`src/rtl/ser_pkg.sv`:
```
// Shared types and constants for the serial word deserializer.
// Collect FSM states, output-register states and bit-order encodings.
package ser_pkg;

  typedef enum logic {S_IDLE, S_COLLECT} ser_state_e;

  typedef enum logic {OUT_EMPTY, OUT_FULL} out_state_e;

  localparam logic LSB_FIRST = 1'b1;
  localparam logic MSB_FIRST = 1'b0;

endpackage

```
`src/rtl/ser_out_hold.sv`:
```
// One-entry valid/ready holding register for completed words.
// A word that arrives while the entry is full and not being drained is dropped and flagged.
module ser_out_hold #(
  parameter int WIDTH = 4
) (
  input  logic             clk,
  input  logic             rst_n,
  input  logic             load_i,
  input  logic [WIDTH-1:0] data_i,
  input  logic             ready_i,
  input  logic             clear_ovf_i,
  output logic [WIDTH-1:0] data_o,
  output logic             valid_o,
  output logic             overflow_o
);
  import ser_pkg::*;

  out_state_e       state_q, state_d;
  logic [WIDTH-1:0] data_q, data_d;
  logic             ovf_q, ovf_d;

  always_ff @(posedge clk) begin
    if (!rst_n) begin
      state_q <= OUT_EMPTY;
      data_q  <= '0;
      ovf_q   <= 1'b0;
    end else begin
      state_q <= state_d;
      data_q  <= data_d;
      ovf_q   <= ovf_d;
    end
  end

  // Clear is applied first so that a drop in the same cycle overrides it.
  always_comb begin
    state_d = state_q;
    data_d  = data_q;
    ovf_d   = ovf_q;
    if (clear_ovf_i) ovf_d = 1'b0;
    case (state_q)
      OUT_EMPTY: begin
        if (load_i) begin
          data_d  = data_i;
          state_d = OUT_FULL;
        end
      end
      OUT_FULL: begin
        if (load_i) begin
          if (ready_i) data_d = data_i;
          else         ovf_d  = 1'b1;
        end else if (ready_i) begin
          state_d = OUT_EMPTY;
        end
      end
      default: state_d = OUT_EMPTY;
    endcase
  end

  assign data_o     = data_q;
  assign valid_o    = (state_q == OUT_FULL);
  assign overflow_o = ovf_q;

endmodule

```
`src/rtl/serial_word_deserializer.sv`:
```
// Serial-to-parallel receiver: collects WIDTH bits LSB- or MSB-first into a word
// and hands each completed word to a one-entry valid/ready output register.
module serial_word_deserializer #(
  parameter  int WIDTH = 4,
  localparam int CNT_W = $clog2(WIDTH)
) (
  input  logic             clk,
  input  logic             rst_n,
  input  logic             bit_in,
  input  logic             bit_valid,
  input  logic             lsb_first,
  input  logic             frame_start,
  output logic [WIDTH-1:0] word_out,
  output logic             word_valid,
  input  logic             word_ready,
  output logic             overflow,
  input  logic             clear_ovf,
  output logic [CNT_W-1:0] bit_count
);
  import ser_pkg::*;

  if (WIDTH < 2) begin : g_width_check
    $error("serial_word_deserializer: WIDTH must be at least 2");
  end

  localparam logic [CNT_W-1:0] LAST_IDX = CNT_W'(WIDTH - 1);

  ser_state_e       state_q, state_d;
  logic [WIDTH-1:0] shreg_q, shreg_d;
  logic [CNT_W-1:0] cnt_q, cnt_d;
  logic             mode_q, mode_d;
  logic             complete;

  function automatic logic [WIDTH-1:0] shift_in(input logic [WIDTH-1:0] cur,
                                                 input logic m, input logic b);
    if (m == LSB_FIRST) return {b, cur[WIDTH-1:1]};
    else                return {cur[WIDTH-2:0], b};
  endfunction

  always_ff @(posedge clk) begin
    if (!rst_n) begin
      state_q <= S_IDLE;
      shreg_q <= '0;
      cnt_q   <= '0;
      mode_q  <= MSB_FIRST;
    end else begin
      state_q <= state_d;
      shreg_q <= shreg_d;
      cnt_q   <= cnt_d;
      mode_q  <= mode_d;
    end
  end

  // A frame_start bit always opens a fresh word, so it can never complete one.
  always_comb begin
    state_d  = state_q;
    shreg_d  = shreg_q;
    cnt_d    = cnt_q;
    mode_d   = mode_q;
    complete = 1'b0;
    if (frame_start) begin
      state_d = S_IDLE;
      shreg_d = '0;
      cnt_d   = '0;
      if (bit_valid) begin
        mode_d  = lsb_first;
        shreg_d = shift_in('0, lsb_first, bit_in);
        cnt_d   = CNT_W'(1);
        state_d = S_COLLECT;
      end
    end else if (bit_valid) begin
      case (state_q)
        S_IDLE: begin
          mode_d  = lsb_first;
          shreg_d = shift_in(shreg_q, lsb_first, bit_in);
          cnt_d   = CNT_W'(1);
          state_d = S_COLLECT;
        end
        S_COLLECT: begin
          shreg_d = shift_in(shreg_q, mode_q, bit_in);
          if (cnt_q == LAST_IDX) begin
            cnt_d    = '0;
            state_d  = S_IDLE;
            complete = 1'b1;
          end else begin
            cnt_d = cnt_q + 1'b1;
          end
        end
        default: state_d = S_IDLE;
      endcase
    end
  end

  ser_out_hold #(.WIDTH(WIDTH)) u_out_hold (
    .clk         (clk),
    .rst_n       (rst_n),
    .load_i      (complete),
    .data_i      (shreg_d),
    .ready_i     (word_ready),
    .clear_ovf_i (clear_ovf),
    .data_o      (word_out),
    .valid_o     (word_valid),
    .overflow_o  (overflow)
  );

  assign bit_count = cnt_q;

endmodule

```
`config.mk`:
```
export PLATFORM = asap7
export DESIGN_NAME = serial_word_deserializer
export DESIGN_NICKNAME = d
export VERILOG_FILES = /design/src/rtl/ser_pkg.sv /design/src/rtl/ser_out_hold.sv /design/src/rtl/serial_word_deserializer.sv
export SDC_FILE = /design/constraint.sdc
export NUM_CORES = 1
export LEC_CHECK = 0
export BUFFER_PORTS_ARGS = -buffer_cell BUFx4_ASAP7_75t_R
export CAP_MARGIN = 30
export CORE_MARGIN = 1
export CORE_UTILIZATION = 58
export CORNER = TC
export DETAILED_ROUTE_END_ITERATION = 16
export PLACE_DENSITY = 0.84
export REMOVE_ABC_BUFFERS = 1
export SLEW_MARGIN = 10
export SYNTH_ARGS = -nofsm -noshare
export SYNTH_HDL_FRONTEND = slang
export SYNTH_HIERARCHICAL = 1
export SYNTH_MINIMUM_KEEP_SIZE = 0
export SYNTH_SLANG_ARGS = --single-unit
```
`constraint.sdc`:
```
# times in ps, capacitances in fF
create_clock -name clk -period 630 [get_ports clk]
set_input_delay 63 -clock clk [delete_from_list [all_inputs] [get_ports clk]]
set_output_delay 63 -clock clk [all_outputs]
set_load 1 [all_outputs]
```
==> results of run 1 <==
## path summary, 6_finish.rpt
check,startpoint,to,slack (ps),depth (start not counted)
worst min-delay path,rst_n,bit_count[0],54,2
worst max-delay path,state_q,u_out_hold/data_o[2],369,7
worst max register to register,state_q,u_out_hold/data_o[2],369,7
worst min register to register,shreg_q[0],shreg_q[0],76,2
## cell type report
type | instances | area [um^2] | area share, %
clock buffer | 4 | 0.335 | 2.49
timing repair buffer | 15 | 1.53 | 11.4
multi-input combinational | 59 | 5.88 | 43.6
inverter | 16 | 0.773 | 5.74
sequential | 14 | 4.08 | 30.3
tap | 30 | 0.875 | 6.49
## cell families after synthesis
| family | Yosys count |
|---|---|
| simple gates | 30 |
| flops | 14 |
| compound gates | 29 |
| buf+inv | 17 |
## cells in the mapped netlist (all sizes together)
master	n	area, um^2
OR3	1	0.0875
AO21	9	0.787
AO22	3	0.423
OAI22	1	0.146
OA21	6	0.612
BUF	1	0.146
NOR2	6	0.525
OA211	7	0.816
INV	16	0.773
OR4	1	0.117
NAND2	6	0.525
OR2	4	0.379
AND2	5	0.437
DFFHQN	14	4.08
AND3	7	0.612
OAI21	1	0.117
AOI211	1	0.175
AO32	1	0.117
## worst max-delay path, stage by stage, from the launching register on
cell	delay (ps)
DFFHQNx1	74
OR2x2	38
AND3x1	20
OA21x2	24
OR2x2	23
OA211x2	36
AO21x1	23
AND2x2	19
## state kept, by name, indices dropped and copies added, names as in the netlist
register and flops:
shreg_q 4, bit_count 2, state_q 1, mode_q 1
u_out_hold/valid_o 1, u_out_hold/overflow_o 1, u_out_hold/data_o 4
## placed cells by master, fill, tap and decap left out, drive strengths merged
cell type   n
OA211       7
DFFHQN     14
OR2         4
AO21        9
NAND2       6
OA21        6
OR3         1
AND3        7
INV        16
OR4         1
AO22        3
NOR2        6
OAI21       1
OAI22       1
AOI211      1
AND2        5
AO32        1
BUF        19
## layer usage
metal	up-vias	track usage [%]
M7	-	0
M2	429	11.9
M3	38	11.6
M1	341	-
M4	11	2.89
M5	0	2.53
M6	0	0
## power by group through the flow
stage | Sequential [mW] | Combinational (mW) | Clock [mW]
4_1_cts | 0.0274 | 0.00710 | 0.0167
6_report | 0.0274 | 0.00712 | 0.0164
5_1_grt | 0.0275 | 0.00742 | 0.0179
2_1_floorplan | 0.0284 | 0.00430 | 0
3_5_place_dp | 0.0285 | 0.00708 | 0
3_3_place_gp | 0.0285 | 0.00701 | 0
==> summary.md, run 1 <==
| Metric | Value |
|---|---|
| Status | `finished clean` |
| Max Slew Vio Count | `0` |
| YS warnings | `33` |
| Std-Cell Rows | `15` |
| DRC viols | `0` |
| Area Growth Syn to Fin | `23.9%` |
| Psw | `between 10 and 15 uW` |
| Gate Count Post-Synth | `90` |
| Post-CTS setup repair buffer count | `0` |
| Placed Area | `13.1 um^2` |
| CP required | `about 670 ps` |
| #FFs+latches synth | `14` |
| Placed instance count | `134` |
| Final cycle utilization of the critical path | `between 40% and 50%` |
| Layout cell share with drive strength beyond 1 | `42.6%` |
| Worst hold path class | `in -> reg` |
| # diodes | `0` |
| H-tree levels | `1` |
| Number of fill cells | `94` |
| Sw frac | `25.1%` |
| CTS sink count | `14` |
| Final clock skew | `3.18 ps` |
| Vias in the first global route | `806` |
| Cell variety after synth | `22` |
| Hold-fix buffers at CTS | `0` |
| M4 routed WL | `16 um` |
| Adder-cell area share of the yosys netlist | `0%` |
| Finished Layout Cells | `138` |
| Post-CTS sizing | `0` |
| Iter 0 DRT Violations | `15` |
| Synth Cell Area | `10.9 um^2` |
| Pin count of the biggest net entering global routing | `16` |
| Sequential share of the synthesized area | `37.5%` |
| Average size of a mapped cell | `0.121 um^2` |
| Worst Tran Pin Value | `59.2 ps` |
| Vias/cell | `5.93` |
| Maxcap violations | `0` |
| Pwr Total | `51.0 uW` |
| PwrDens | `3780 nW/um^2` |
| RePlAce Congestion | `0.520` |
| Core area | `roughly 17 um^2` |
| M3 WL | `85 um` |
| XOR/XNOR share of the synthesized area | `0%` |
| Worst hold slack | `between 50 and 60 ps` |
| Root Buffer | `BUFx2` |
| CP Class | `reg -> reg` |
| Clk Latency, worst-skew pair | `around 43 ps` |
| TritonCTS buffer count | `3` |
| Worst Path Max Fanout | `6` |
| TNS Setup | `0 ps` |
| Via count | `819` |
| Clock period minus worst slack | `between 200 and 300 ps` |
| Worst-case clock buffer depth | `2` |
| Top sig layer | `M5` |
| Power share of the clock group | `about a third` |
| Combinational Power Share | `14.0%` |
| Final hold violation count | `0` |
| Fin util | `78.0%` |
| RSZ-0062 raised after global routing | `no` |
| Gr ovfl total | `0` |
| Internal power | `38.2 uW` |
| Port bufs | `15` |
| Final HPWL DP | `142 um` |
| WL per Instance | `1.30 um` |
| CTS tree | `built` |
| FMAX | `3.84 GHz` |
| Initial core utilization | `63.0%` |
| Chip width | `6.33 um` |
| Wirelength, routed | `~180 um` |
| Seq pwr share | `between 50 and 60%` |
| Antenna-violating nets left | `0` |
| CP startpoint kind | `flop` |
| Drt first pass iters | `2` |
| Simple-gate share of the synthesized area | `24.7%` |
| First-pass GRT wire length | `315 um` |
| M2 WL | `69 um` |
| Leak | `approximately 13 nW` |
| Gr usage total | `5.91%` |
| Final setup vio count | `0` |
| Worst EP arrival | `between 300 and 400 ps` |
| Final WS setup | `369 ps` |
| Pre-CTS WS | `358 ps` |
| Die H | `6.33 um` |
| Largest family of logic cells by synthesized area | `compound AO/OA/AOI/OAI gates` |
| Compound-gate portion of the synthesized area | `29.4%` |
| Final net count | `about 120` |
| Design Area, Final | `~13 um^2` |
| Crit path capture type | `flop` |
| Die area | `~40 um^2` |
| Maximum vdd drop | `1.21 mV` |
| Max_slew headroom | `81.5%` |
| Clock Pin Slew Worst Setup and Hold Paths | `27 ps` |
| I/O pin cnt | `16` |
No activity file was read; power rests on OpenSTA's default activity.
==> inputs of run 2 (changes only) <==
--- a/config.mk
+++ b/config.mk
@@ -8,10 +8,10 @@
 export BUFFER_PORTS_ARGS = -buffer_cell BUFx4_ASAP7_75t_R
 export CAP_MARGIN = 30
 export CORE_MARGIN = 1
-export CORE_UTILIZATION = 58
+export CORE_UTILIZATION = 54
 export CORNER = TC
 export DETAILED_ROUTE_END_ITERATION = 16
-export PLACE_DENSITY = 0.84
+export PLACE_DENSITY = 0.79
 export REMOVE_ABC_BUFFERS = 1
 export SLEW_MARGIN = 10
 export SYNTH_ARGS = -nofsm -noshare
==> constraint.sdc (replaced) <==
# times in ps, capacitances in fF
create_clock -name clk -period 265 [get_ports clk]
set_input_delay 26.5 -clock clk [delete_from_list [all_inputs] [get_ports clk]]
set_output_delay 26.5 -clock clk [all_outputs]
set_load 1 [all_outputs]
==> run 2 against run 1 <==
Fmax is 1.2% higher. Cell count grew 2.2%. Non-clock buffer count up 1. Critical path type unchanged. Largest power group unchanged.
==> summary.md, run 2 (synthesized netlist as in run 1, its figures left out) <==
| Metric | Value |
|---|---|
| Status | `finished clean (unchanged)` |
| Worst path slowest cell | `DFFHQNx1 (unchanged)` |
| Layout cell share with drive strength beyond 1 | `43.1% (was 42.6%)` |
| Hold-fix buffers at CTS | `0 (unchanged)` |
| Core area | `19.1 um^2 (was 17.3 um^2)` |
| WL per Instance | `1.37 um (was 1.30 um)` |
| Final clock skew | `2.90 ps (was 3.18 ps)` |
| Worst-case clock buffer depth | `2 (unchanged)` |
| WP buf/inv | `0 (unchanged)` |
| RePlAce Congestion | `0.497 (was 0.520)` |
| Worst EP arrival | `298 ps (was 301 ps)` |
| Initial core utilization | `56.9% (was 63.0%)` |
| Crit path capture type | `flop (unchanged)` |
| Finished Layout Cells | `141 (was 138)` |
| Drt first pass iters | `2 (unchanged)` |
| Final cycle utilization of the critical path | `97.1% (was 41.4%)` |
| First-pass GRT wire length | `318 um (was 315 um)` |
| Port bufs | `15 (unchanged)` |
| Most frequent cells in the layout | `15 x BUFx4, 14 x INVx1, 14 x DFFHQNx1 (unchanged)` |
| Std-Cell Rows | `16 (was 15)` |
| Post-CTS setup repair buffer count | `0 (unchanged)` |
| Largest stage delay on the critical path | `73 ps (was 74 ps)` |
| Pwr Total | `122 uW (was 51.0 uW)` |
| Max_slew headroom | `80.8% (was 81.5%)` |
| CTS sink count | `14 (unchanged)` |
| FMAX | `3.88 GHz (was 3.84 GHz)` |
| Flop2flop setup slack | `8 ps (was 369 ps)` |
| Vias/cell | `5.91 (was 5.93)` |
| Antenna-violating nets left | `0 (unchanged)` |
| Final WS setup | `7.56 ps (was 369 ps)` |
| Gr ovfl total | `0 (unchanged)` |
| Final hold violation count | `0 (unchanged)` |
| DRC viols | `0 (unchanged)` |
| Placed Area | `13.3 um^2 (was 13.1 um^2)` |
| Most common cell after layout, fill and taps aside | `BUFx4 (unchanged)` |
| Maxcap violations | `0 (unchanged)` |
| Final net count | `118 (was 117)` |
| RSZ-0062 raised after global routing | `no (unchanged)` |
| Die H | `6.49 um (was 6.33 um)` |
| Die area | `42.1 um^2 (was 40.1 um^2)` |
| Placed instance count | `137 (was 134)` |
| Final HPWL DP | `151 um (was 142 um)` |
| Vias in the first global route | `825 (was 806)` |
| # diodes | `0 (unchanged)` |
| Pin count of the biggest net entering global routing | `16 (unchanged)` |
| TritonCTS buffer count | `3 (unchanged)` |
| Post-CTS sizing | `0 (unchanged)` |
| PwrDens | `8970 nW/um^2 (was 3780 nW/um^2)` |
| Cell Chain, Critical Path | `OR2x2 -> AND3x1 -> OA21x2 -> OR2x2 -> OA211x2 -> AO21x1 -> AND2x2 (unchanged)` |
| TNS Setup | `0 ps (unchanged)` |
| CP Class | `reg -> reg (unchanged)` |
| H-tree levels | `1 (unchanged)` |
| Final setup vio count | `0 (unchanged)` |
| Worst hold path class | `in -> reg (unchanged)` |
| Clock period minus worst slack | `257 ps (was 261 ps)` |
| Worst Tran Pin Value | `61.4 ps (was 59.2 ps)` |
| Maximum vdd drop | `2.70 mV (was 1.21 mV)` |
| Gr usage total | `6.03% (was 5.91%)` |
| Via count | `833 (was 819)` |
| Leak | `13.2 nW (was 13.0 nW)` |
| Worst hold slack | `17.2 ps (was 54.4 ps)` |
| Clock Pin Slew Worst Setup and Hold Paths | `27 ps (about the same)` |
| Design Area, Final | `13.6 um^2 (was 13.5 um^2)` |
| Pre-CTS WS | `13.6 ps (was 358 ps)` |
| Top delay family on crit path | `simple AND/OR/NAND/NOR gates (unchanged)` |
| CTS tree | `built (unchanged)` |
| CP startpoint kind | `flop (unchanged)` |
| CP required | `306 ps (was 670 ps)` |
| Root Buffer | `BUFx2 (unchanged)` |
| Fin util | `71.2% (was 78.0%)` |
| Area Growth Syn to Fin | `25.2% (was 23.9%)` |
| Most frequent CP cell | `OR2x2 (unchanged)` |
| Iter 0 DRT Violations | `29 (was 15)` |
| I/O pin cnt | `16 (unchanged)` |
| Chip width | `6.49 um (was 6.33 um)` |
| Clk Latency, worst-skew pair | `43 ps (about the same)` |
| Wirelength, routed | `193 um (was 179 um)` |
| Worst Path Max Fanout | `6 (unchanged)` |
| Max Slew Vio Count | `0 (unchanged)` |
run 2: cell types whose count changed in the layout (fill, tap and decap cells not counted), sizes merged:
cell and change:
BUF +1
run 2: power breakdown:
part           switching [mW]  internal [mW]
clock network          0.0210         0.0185
logic                 0.00852        0.00895
registers             0.00150         0.0636
total                  0.0310         0.0911
run 2: worst paths after layout:
check	startpoint	to	depth (start not counted)
worst max-delay path	state_q	u_out_hold/data_o[2]	7
worst min-delay path	rst_n	bit_count[0]	2
worst max register to register	state_q	u_out_hold/data_o[2]	7
worst min register to register	shreg_q[0]	shreg_q[0]	2
run 2: area by class of cell:
class | count | area (um^2)
timing repair buffer | 16 | 1.62
tap | 32 | 0.933
inverter | 16 | 0.773
multi-input combinational | 59 | 5.88
fill | 107 | 5.51
sequential | 14 | 4.08
clock buffer | 4 | 0.335
run 2: layer usage:
| metal | share of wire [%] | track usage [%] | wire [um] |
|---|---|---|---|
| M7 | 0 | 0 | 0 |
| M4 | 7.3 | 2.40 | 14 |
| M6 | 0 | 0 | 0 |
| M2 | 35 | 11.2 | 68 |
| M3 | 51 | 12.8 | 99 |
| M5 | 5.2 | 3.07 | 10 |
run 2: worst register-to-register path: cells and delay by family, from the launching register on:
kind | cells | stage delay (ps)
flip-flops | 1 | 73
AO/OA/AOI/OAI | 3 | 82
AND/OR/NAND/NOR | 4 | 101
